===== config.mk =====
export PLATFORM = asap7
export DESIGN_NAME = nfa_chain_engine
export DESIGN_NICKNAME = d
export VERILOG_FILES = /design/src/rtl/nfa_engine_pkg.sv /design/src/rtl/nfa_state_cell.sv /design/src/rtl/nfa_chain_engine.sv
export SDC_FILE = /design/constraint.sdc
export NUM_CORES = 1
export LEC_CHECK = 0
export BUFFER_PORTS_ARGS = -buffer_cell BUFx2_ASAP7_75t_R
export CAP_MARGIN = 5
export CORE_ASPECT_RATIO = 1.4
export CORE_MARGIN = 2
export CORE_UTILIZATION = 48
export CORNER = BC
export CTS_BUF_LIST = BUFx4_ASAP7_75t_R BUFx8_ASAP7_75t_R
export DETAILED_ROUTE_END_ITERATION = 10
export PLACE_DENSITY = 0.8
export SLEW_MARGIN = 25
export SYNTH_ARGS = -nofsm -noshare
export SYNTH_HDL_FRONTEND = slang
export SYNTH_HIERARCHICAL = 1
export SYNTH_MINIMUM_KEEP_SIZE = 0
export SYNTH_SLANG_ARGS = --single-unit

===== constraint.sdc =====
# times in ps, capacitances in fF
create_clock -name clk -period 645 [get_ports clk]
set_input_delay 64.5 -clock clk [delete_from_list [all_inputs] [get_ports clk]]
set_output_delay 64.5 -clock clk [all_outputs]
set_load 3 [all_outputs]

===== src/rtl/nfa_engine_pkg.sv =====
// Shared widths and helpers for the chained NFA match engine.
// Holds the position width and the per-state char-class select decoding.
package nfa_engine_pkg;

    localparam int POS_W      = 16;
    localparam int CLS_W      = 8;
    localparam int MAX_STATES = 64;

    function automatic logic [CLS_W-1:0] cls_idx(
        input logic [MAX_STATES*CLS_W-1:0] sel,
        input int                          i
    );
        return sel[i*CLS_W +: CLS_W];
    endfunction

endpackage


===== src/rtl/nfa_state_cell.sv =====
// One link of the match chain: a flag that loads hit AND (pred OR self-loop).
// sod masks the stored flag so a restarting byte sees an empty chain.
module nfa_state_cell (
    input  logic clk,
    input  logic rst,
    input  logic sod,
    input  logic en,
    input  logic last,
    input  logic hit,
    input  logic pred,
    input  logic loop_en,
    output logic live,
    output logic nxt
);

    logic flag;

    assign live = flag & ~sod;
    assign nxt  = hit & (pred | (loop_en & live));

    always_ff @(posedge clk) begin
        if (rst) begin
            flag <= 1'b0;
        end else if (en && last) begin
            flag <= 1'b0;
        end else if (en) begin
            flag <= nxt;
        end else if (sod) begin
            flag <= 1'b0;
        end
    end

endmodule


===== src/rtl/nfa_chain_engine.sv =====
// Chained-NFA byte matcher with a one-deep per-packet result slot.
// Tracks the first completing offset and flags results lost to a full slot.
module nfa_chain_engine
    import nfa_engine_pkg::*;
#(
    parameter int                        N_STATES  = 36,
    parameter int                        N_CLASS   = 40,
    parameter logic [N_STATES*CLS_W-1:0] CLS_SEL   = '0,
    parameter logic [N_STATES-1:0]       SELF_LOOP = '0,
    parameter bit                        ANCHORED  = 1'b1
) (
    input  logic               clk,
    input  logic               rst,
    input  logic               sod,
    input  logic               en,
    input  logic               eod,
    input  logic [N_CLASS-1:0] cls_hit,
    output logic               match,
    output logic               res_valid,
    input  logic               res_ready,
    output logic               res_match,
    output logic [POS_W-1:0]   res_pos,
    output logic               overrun
);

    localparam logic [MAX_STATES*CLS_W-1:0] SEL_EXT =
        (MAX_STATES*CLS_W)'(CLS_SEL);

    logic [N_STATES-1:0] live;
    logic [N_STATES-1:0] nxt;
    logic [N_STATES-1:0] pred;
    logic [N_STATES-1:0] hit;
    logic [POS_W-1:0]    pos;
    logic [POS_W-1:0]    pos_eff;
    logic [POS_W-1:0]    first_pos;
    logic [POS_W-1:0]    first_eff;
    logic                match_eff;
    logic                last;
    logic                done;
    logic                slot_free;
    logic                unused_cls;

    assign unused_cls = ^cls_hit;
    assign last       = en & eod;
    assign pos_eff    = sod ? '0 : pos;
    assign first_eff  = sod ? '0 : first_pos;
    assign match_eff  = match & ~sod;
    assign done       = nxt[N_STATES-1];
    assign slot_free  = ~res_valid | res_ready;

    for (genvar i = 0; i < N_STATES; i++) begin : g_cell
        localparam int IDX = int'(cls_idx(SEL_EXT, i));
        if (IDX < N_CLASS) begin : g_hit
            assign hit[i] = cls_hit[IDX];
        end else begin : g_nohit
            assign hit[i] = 1'b0;
        end
        if (i == 0) begin : g_head
            assign pred[i] = ANCHORED ? (pos_eff == '0) : 1'b1;
        end else begin : g_link
            assign pred[i] = live[i-1];
        end
        nfa_state_cell u_cell (
            .clk     (clk),
            .rst     (rst),
            .sod     (sod),
            .en      (en),
            .last    (eod),
            .hit     (hit[i]),
            .pred    (pred[i]),
            .loop_en (SELF_LOOP[i]),
            .live    (live[i]),
            .nxt     (nxt[i])
        );
    end

    always_ff @(posedge clk) begin
        if (rst) begin
            pos       <= '0;
            first_pos <= '0;
            match     <= 1'b0;
            res_valid <= 1'b0;
            res_match <= 1'b0;
            res_pos   <= '0;
            overrun   <= 1'b0;
        end else begin
            if (en && !eod) begin
                pos   <= (pos_eff == '1) ? pos_eff : pos_eff + 1'b1;
                match <= match_eff | done;
                first_pos <= (done && !match_eff) ? pos_eff : first_eff;
            end else if (last || sod) begin
                pos       <= '0;
                match     <= 1'b0;
                first_pos <= '0;
            end
            // A full slot keeps the older result; the new one is lost.
            if (last && slot_free) begin
                res_valid <= 1'b1;
                res_match <= match_eff | done;
                res_pos   <= match_eff ? first_eff :
                             (done ? pos_eff : '0);
            end else if (last) begin
                overrun <= 1'b1;
            end else if (res_valid && res_ready) begin
                res_valid <= 1'b0;
            end
        end
    end

endmodule


* After elaboration in Yosys (flattened, before gate mapping) *
Cells that the tools add are included.

word-level totals
  register bits = 87
  word-level logic and storage cells = 188
  input port bits = 46
  output and inout bits = 20

operators by class
  equality and inequality tests = 2
  add/subtract/negate cells = 1
  reductions and logical operators = 15
  bitwise operators = 78
  muxes and demuxes = 50

operator list
  kind                                                   number
  two-way mux 16 bit                                     9
  bitwise AND 1 bit                                      73
  two-way mux 1 bit                                      41
  adder 16 x 1 -> 16 bit, second input constant          1
  equality test 16 bit, second input constant            1
  logical NOT 16 bit                                     1
  nonzero test 2 bit                                     3
  logical AND 1 bit                                      5
  AND reduction 2 bit                                    2
  NOT 1 bit                                              3
  logical NOT 1 bit                                      2
  inequality test 2 x 1 -> 1 bit, second input constant  1
  bitwise OR 1 bit                                       2
  OR reduction 2 bit                                     1
  logical OR 1 bit                                       1

* Longest topological paths before layout *
Gate-level depths: netlist of run 1.

  depth after elaboration = 6
  depth in mapped cells = 9
  gate-level depth less buffers = 8

* Modules after synthesis *
The synthesis of run 1 kept the hierarchy.

modules (own cells, without submodules)
  module            sequential area each (um2)  cells each  area an instance (um2)  times used
  nfa_chain_engine  15.163                      331         42.399                  1
  nfa_state_cell    0.292                       11          1.152                   36

* Worst setup path after synthesis of run 1 *
OpenSTA, ideal clock, no wires.

  kind = input-to-reg
  start point = in sod
  end point = reg g_cell[0].u_cell.flag
  required time = 638.1 ps
  buffers on the path = 4
  setup slack = 397.4 ps
  setup time = 6.9 ps
  data arrival time = 240.6 ps
  cell stages on the path = 8
  path through = BUFx2 BUFx2 BUFx2 BUFx2 AO21x1 AND2x2 AO32x1 OA21x2

between the ends
  cells in the longest elaborated chain, start to end = 4
  elaborated cells between the ends (all ways) = 5
  classes of those cells = 2 x mux; 1 x bitwise; 2 x reduce/logical

ends and longest elaborated chain
  element               line                    RTL
  start, declared       nfa_chain_engine.sv:14  input logic sod,
  two-way mux 16 bit    nfa_chain_engine.sv:45  assign pos_eff = sod ? '0 : pos;
  logical NOT 16 bit    nfa_chain_engine.sv:59  assign pred[i] = ANCHORED ? (pos_eff == '0) : 1'b1;
  via pred[0]           nfa_chain_engine.sv:31  logic [N_STATES-1:0] pred;
  bitwise AND 1 bit     nfa_state_cell.sv:19    assign nxt = hit & (pred | (loop_en & live));
  two-way mux 1 bit     nfa_state_cell.sv:26    end else if (en) begin
  end signal, assigned  nfa_state_cell.sv:27    flag <= nxt;
  end, declared         nfa_state_cell.sv:16    logic flag;

The timed path passes the listed nets, and every way through them passes these cells.
A chain may end at the register's enable or synchronous reset.

* Final worst setup path of run 1 *
  start point = in sod
  end point = reg pos[11]

between the ends
  cells in the longest elaborated chain, start to end = 4
  elaborated cells between the ends (all ways) = 7
  classes of those cells = 1 x add/sub; 1 x eq/ne; 3 x mux; 2 x reduce/logical

ends and longest elaborated chain
  element                                                                line                    RTL
  two-way mux 16 bit                                                     nfa_chain_engine.sv:45
  adder 16 x 1 -> 16 bit / equality test 16 bit (equally long branches)  nfa_chain_engine.sv:88  pos <= (pos_eff == '1) ? pos_eff : pos_eff + 1'b1;
  two-way mux 16 bit                                                     nfa_chain_engine.sv:88
  two-way mux 16 bit                                                     nfa_chain_engine.sv:87  if (en && !eod) begin
  end signal, assigned                                                   nfa_chain_engine.sv:88
  end, declared                                                          nfa_chain_engine.sv:33  logic [POS_W-1:0] pos;

Parallel ways exist; a longest one is shown, timed or not.

==> flow_metrics.tcl, run 1 <==
set metrics [dict create \
    status "finished clean" \
    setup_tns_ps 0 \
    reg2reg_to "pos[11]" \
    rrSetupSlack_ps 379 \
    hold_violations 0 \
    die_y_um 19.1 \
    layout-drive-gt1-share_pct 34.0 \
    first_global_vias 5388 \
    rows 55 \
    worstHoldPathType "in2reg" \
    clock_path_buffers 2 \
    clk_pin_slew_worst_paths_ps 18 \
    cp_data_arrival_time_ps 337 \
    route.detailed.drc 0 \
    hpwl_um 900 \
    drtPass1Iterations 3 \
    final_nets 745 \
    postRouteAntennaNets 0 \
    worst_ep_required_time_ps 680 \
    via_per_inst 6.69 \
    core_um2 159 \
    cts_tree "built" \
    routabilityCongestion 0.513 \
    htreeDepth 3 \
    worstHoldStart "res_ready" \
    endpoint_kind "flop" \
    cts_root_buffer "BUFx4" \
    worst_pin_slew_ps 221 \
    holdBufCountCts 0 \
    critPathKind "in2reg" \
    crit_path_start_kind "input port" \
    fillers 806 \
    max_freq_mhz 3310 \
    setup_viol_count_final 0 \
    slew_headroom_pct 31.0 \
    path_max_fanout 47 \
    placed_area_um2 81.9 \
    max-cap-violations 0 \
    grt_pass1_wl_um 2250 \
    diodes 0 \
    num_vias 5429 \
    power_density_nw_per_um2 4410 \
    period_share_pct 46.8 \
    holdPathStages 3 \
    syn_area_um2 77.7 \
    area.growth.synth_to_final_pct 7.05 \
    slew_violations 0 \
    cts_resized 0 \
    fin_crit_ps 302 \
    grt_max_degree 80 \
    die_x_um 14.8 \
    power_uw 367 \
    peakVddDrop_v 0.00240 \
    drt_iter0_markers 89 \
    routedWlPerCell_um 1.61 \
    overflow 0 \
    syn_inst 657 \
    p_leak_uw 0.0491 \
    place_inst 798 \
    dpl_worst_slack_ps 304 \
    r2r-start "pos[0]" \
    fin_area_um2 83.2 \
    clock_sinks 88 \
    insertion_delay_ps 48 \
    cts_buffers 9 \
    ios 66 \
    cts_setup_buffers 0 \
    finalNonFillerCells 812 \
    rsz0062_at_grt "no" \
    start_util_pct 49.0 \
    port_buffers 26 \
    dieArea_um2 281 \
    yosys_warnings 68 \
    grt_usage_pct 5.81 \
    skew_ps 2.81 \
    synth.avg_cell_area_um2 0.118 \
    reg2reg_depth 5 \
    timing.final.ws_setup_ps 343 \
    min_to "res_valid" \
    finalWirelength_um 1310 \
]
## placed cells by master (no fill, tap or decap), types with 2 or more instances in the layout
cell type and n:
BUFx3 4, INVx1 137, OR2x2 14, AOI21x1 13, NOR2x1 14, OA21x2 61
XNOR2x2 7, BUFx2 25, OR3x1 35, DFFHQNx1 88, AND5x1 2, AO32x1 36
INVx3 3, TIELOx1 37, OR5x1 2, OAI21x1 15, AND2x2 48, AO21x1 15
OAI22x1 9, OA211x2 17, NAND2x1 7, AND4x1 38, NOR2x2 36, BUFx4 10
OR4x1 4, OA22x2 10, AND3x1 2, AOI211x1 8
## layer usage
layer / wire (um) / GRT usage [%]
M2: 478 / 11.3
M7: 0 / 0
M3: 744 / 13.6
M6: 0 / 0
M4: 65 / 1.21
M5: 22 / 1.65
## critical path, stage by stage
cell,delay [ps]
BUFx3,46
OR3x1,47
OR4x2,41
OR3x2,43
OA211x2,37
AOI211x1,11
## cell type report
class                           instances  area (um2)  share of cell area [%]
Clock inverter                          4       0.277                   0.333
Sequential cell                        88        25.7                    30.8
Timing Repair Buffer                   29        2.17                    2.61
Tap cell                              110        3.21                    3.85
Multi-Input combinational cell        397        43.3                    52.0
Inverter                              137        5.99                    7.20
Tie cell                               37        1.62                    1.94
Clock buffer                           10        1.02                    1.23
## worst max path at each step
stage                                 end  cells past startpoint  slack [ps]  startpoint
finish                            pos[11]                      6         343         sod
global route                   res_pos[3]                      9         350         sod
CTS                            res_pos[1]                      9         363         sod
detailed placement             res_pos[1]                      9         304         sod
global placement               res_pos[0]                      9         305         sod
floorplan           g_cell[0].u_cell/flag                      8         400         sod
## power breakdown
| group | internal, uW | switching (uW) |
|---|---|---|
| sequential | 208 | 1.53 |
| clock | 40.1 | 69.3 |
| combinational | 14.7 | 33.5 |
## flip-flops by register name (all words and copies together) (netlist names)
| name | cells |
|---|---|
| res_match | 1 |
| first_pos | 16 |
| overrun | 1 |
| res_valid | 1 |
| match | 1 |
| pos | 16 |
| g_cell.u_cell/flag | 36 |
| res_pos | 16 |
## metrics by stage
| step | hold slack (ps) | utilization [%] |
|---|---|---|
| 2_1_floorplan | 39.0 | - |
| 3_5_place_dp | 40.3 | 51.6 |
| 4_1_cts | 35.8 | 52.4 |
| 6_report | 38.6 | 52.4 |
| 3_3_place_gp | 40.3 | 51.6 |
| 5_1_grt | 35.3 | 52.4 |
(Power assumes the default switching activity.)
==> run 2: changes to the inputs <==
Clock period 645 ps to 280 ps, I/O delays scaled along.
==> run 2 against run 1 <==
Design area up 1.6%; critical path type is now reg2reg; critical endpoint unchanged; highest routed layer unchanged; worst hold slack worse by 32 ps; combinational power up 130%.
==> flow_metrics.tcl, run 2 (synthesis gave the netlist of run 1 again) <==
set metrics [dict create \
    status "finished clean" \
    max-cap-violations 0 \
    worstHoldPathType "in2reg" \
    p_seq_share_pct 54.8 \
    max_freq_mhz 4200 \
    critPathKind "reg2reg" \
    rsz0062_at_grt "no" \
    grt_usage_pct 6.01 \
    finalWirelength_um 1390 \
    postRouteAntennaNets 0 \
    peakVddDrop_v 0.00484 \
    final_nets 755 \
    p_switching_uw 244 \
    clockPowerShare_pct 32.3 \
    clock_sinks 88 \
    final_common_cell "INVx1" \
    skew_ps 3.81 \
    core_um2 159 \
    period_share_pct 85.1 \
    die_y_um 19.1 \
    fillers 785 \
    p_sw_share_pct 27.8 \
    area.growth.synth_to_final_pct 8.74 \
    whs_ps 7.07 \
    via_per_inst 6.71 \
    min_to "res_valid" \
    largest_register_ffs 36 \
    start_util_pct 49.0 \
    routedWlPerCell_um 1.69 \
    holdPathStages 3 \
    dieArea_um2 281 \
    port_buffers 26 \
    first_global_vias 5395 \
    routabilityCongestion 0.501 \
    num_vias 5521 \
    ios 66 \
    drt_iter0_markers 112 \
    setup_viol_count_final 0 \
    slew_violations 0 \
    route.detailed.drc 0 \
    power.internal_uw 635 \
    reg2reg_depth 5 \
    worst_ep_required_time_ps 316 \
    clk_pin_slew_worst_paths_ps 20 \
    holdBufCountCts 1 \
    insertion_delay_ps 49 \
    overflow 0 \
    die_x_um 14.8 \
    path_max_fanout 14 \
    cts_buffers 9 \
    grt_max_degree 84 \
    fin_crit_ps 238 \
    setup_tns_ps 0 \
    grt_pass1_wl_um 2300 \
    cts_resized 0 \
    htreeDepth 3 \
    cts_root_buffer "BUFx4" \
    cts_setup_buffers 0 \
    top_register "g_cell.u_cell/flag" \
    reg2reg_to "pos[11]" \
    rrSetupSlack_ps 42 \
    slew_headroom_pct 54.9 \
    p_leak_uw 0.0504 \
    worstHoldStart "eod" \
    hold_violations 0 \
    clock_path_buffers 2 \
    dpl_worst_slack_ps 49.9 \
    crit_path_start_kind "flop" \
    r2r-start "pos[1]" \
    worst_pin_slew_ps 144 \
    power_density_nw_per_um2 10400 \
    cts_tree "built" \
    final_util_pct 53.2 \
    diodes 0 \
    comb_power_share_pct 12.9 \
    final_cell_mix "INVx1, DFFHQNx1, OA21x2, AND2x2, AND4x1" \
    cp_data_arrival_time_ps 274 \
    hpwl_um 985 \
    timing.final.ws_setup_ps 41.7 \
    drtPass1Iterations 4 \
    rows 55 \
    endpoint_kind "flop" \
    layout-drive-gt1-share_pct 35.1 \
]
## run 2: how the worst max path moves through the flow
stage,startpoint,end,depth (start not counted)
6_report,pos[1],pos[11],5
2_1_floorplan,pos[2],pos[13],7
5_1_grt,pos[1],pos[11],5
4_1_cts,pos[1],pos[11],5
3_5_place_dp,pos[1],pos[11],5
3_3_place_gp,pos[1],pos[11],5
## run 2: stage by stage
step                instances  power [uW]  cell area, um2
floorplan                 693         569            79.3
global placement          807         610            82.9
detailed placement        807         612            82.9
CTS                       823         880            84.5
global route              823         899            84.5
finish                    823         879            84.5
## run 2: power by group through the flow
| stage | registers, uW | clock network [uW] | logic, uW |
|---|---|---|---|
| after floorplan | 500 | 0 | 68.4 |
| after global placement | 500 | 0 | 110 |
| after detailed placement | 500 | 0 | 112 |
| after CTS | 482 | 286 | 112 |
| after global routing | 482 | 298 | 119 |
| final | 482 | 284 | 113 |
## run 2: cell type report
cell class	instances	area [um2]	area share, %
multi-input combinational	397	43.3	51.2
clock inverter	3	0.204	0.241
sequential	88	25.7	30.4
tie	37	1.62	1.91
clock buffer	12	1.37	1.62
timing repair buffer	39	3.21	3.79
inverter	137	5.99	7.09
tap	110	3.21	3.79
## run 2: worst max-delay path, cell delays in order (launching register included)
cell and delay [ps]:
DFFHQNx1 57, OR4x1 35, OR4x2 40, OR3x2 43
OA211x2 38, AOI211x1 11
## run 2: metal layers
layer | track usage (%) | share of wire (%) | vias up | routed length, um
M7 | 0 | 0 | - | 0
M3 | 14.5 | 58 | 175 | 814
M1 | - | - | 2308 | -
M4 | 1.44 | 4.7 | 23 | 66
M2 | 11.5 | 36 | 3015 | 497
M6 | 0 | 0 | 0 | 0
M5 | 1.09 | 1.1 | 0 | 15
==> run 3: changes to the inputs <==
Settings changed: PLACE_DENSITY 0.8 to 0.82.
Clock period 280 ps to 211 ps, I/O delays scaled along.
==> run 3 against run 2 <==
Worst setup slack got worse by 35 ps; clock-buffer cell count is the same; design area rose by 2.2%; critical path depth up 1; clock skew down 0.79 ps; global-route usage is 0.14 points lower; register-to-register slack lost 35 ps; clock power is 27% higher; largest cell class unchanged.
==> flow_metrics.tcl, run 3 (synthesis gave the netlist of run 1 again) <==
set metrics [dict create \
    clock_path_buffers 2 \
    ios 66 \
    crit_slowest_cell "DFFHQNx2" \
    rows 55 \
    port_buffers 26 \
    slew_headroom_pct 65.3 \
    busiest_layer "M3" \
    worstHoldPathType "in2reg" \
    overflow 0 \
    power_density_nw_per_um2 13300 \
    via_per_inst 6.63 \
    path_max_fanout 10 \
    p_leak_uw 0.0532 \
    postRouteAntennaNets 0 \
    insertion_delay_ps 48 \
    rsz0062_at_grt "no" \
    area.growth.synth_to_final_pct 11.2 \
    cts_setup_buffers 0 \
    worst_pin_slew_ps 111 \
    endpoint_kind "flop" \
    cp_data_arrival_time_ps 241 \
    skew_ps 3.01 \
    cts_root_buffer "BUFx4" \
    fin_crit_ps 204 \
    hpwl_um 967 \
    finalNonFillerCells 844 \
    routabilityCongestion 0.571 \
    num_vias 5593 \
    dieArea_um2 281 \
    hold_violations 0 \
    critPathTopFamily "simple AND/OR/NAND/NOR gates" \
    peakVddDrop_v 0.00560 \
    route.detailed.drc 0 \
    use_m2_pct 12.5 \
    start_util_pct 49.0 \
    cp_cell_sequence "OR4x1, OR4x2, OR3x2, BUFx6f, OA22x2, AOI21x1" \
    die_x_um 14.8 \
    grt_max_degree 73 \
    htreeDepth 3 \
    critPathKind "reg2reg" \
    routedWlPerCell_um 1.59 \
    period_share_pct 96.8 \
    grt_usage_pct 5.87 \
    slew_violations 0 \
    final_cell_mix "INVx1, DFFHQNx1, OA21x2, AND2x2, AND4x1" \
    diodes 0 \
    placed_area_um2 84.7 \
    cts_buffers 9 \
    worst_ep_required_time_ps 248 \
    max-cap-violations 0 \
    top_register "g_cell.u_cell/flag" \
    setup_tns_ps 0 \
    core_um2 159 \
    clk_pin_slew_worst_paths_ps 19 \
    final_util_pct 54.4 \
    drtPass1Iterations 4 \
    cp_slowest_stage_delay_ps 44 \
    cts_tree "built" \
    status "finished clean" \
    setup_viol_count_final 0 \
    place_inst 826 \
    grt_util_m4_pct 1.79 \
    final_common_cell "INVx1" \
    layout-drive-gt1-share_pct 37.1 \
    first_global_vias 5161 \
    final_nets 775 \
    die_y_um 19.1 \
    fin_area_um2 86.4 \
    crit_path_start_kind "flop" \
    finalWirelength_um 1340 \
    crit_buf_inv 1 \
    drt_iter0_markers 136 \
    grt_pass1_wl_um 2250 \
    max_freq_mhz 4900 \
    clock_sinks 88 \
    largest_register_ffs 36 \
    m3_usage_pct 12.7 \
]
-- run 3: cell types whose count changed in the layout (fill, tap and decap cells not counted), sizes merged --
cell and delta:
BUF +20, INV +1
-- run 3: stage by stage --
stage	setup slack (ps)	hold slack, ps	power [uW]
3_5_place_dp	8.88	40.5	815
4_1_cts	5.43	2.38	1160
3_3_place_gp	8.98	40.4	814
5_1_grt	2.03	2.11	1180
6_report	6.72	2.95	1150
2_1_floorplan	-6.45	25.4	754
-- run 3: power breakdown --
part	internal [uW]	switching [uW]
logic	45.9	106
clock network	151	209
registers	636	3.74
-- run 3: timing repair --
item	CTS	global route
endpoints found under the setup margin	0	1
gates resized for setup	0	0
hold buffers	2	0
hold endpoints to repair	5	0
-- run 3: final timing paths --
kind | end | depth (start not counted) | slack (ps) | startpoint
max | pos[7] | 6 | 7 | pos[2]
max reg2reg | pos[7] | 6 | 7 | pos[2]
min reg2reg | res_pos[12] | 1 | 40 | res_pos[12]
min | pos[3] | 3 | 3 | rst
-- run 3: tightest hold or removal path: cells and delay by family --
kind	cells	cell delay, ps
AO/OA/AOI/OAI	1	8
buffers and inverters	2	32
-- run 3: cell type report --
type | count | area [um2]
fill | 803 | 72.4
multi-input combinational | 397 | 43.3
sequential | 88 | 25.7
inverter | 137 | 5.99
timing repair buffer | 59 | 5.12
tap | 110 | 3.21
tie | 37 | 1.62
clock buffer | 12 | 1.30
clock inverter | 4 | 0.233
-- run 3: routing by layer --
metal  wire, um  share of wire [%]
M2          529                 39
M3          701                 52
M4           95                7.1
M5           16                1.2
M6            0                  0
M7            0                  0
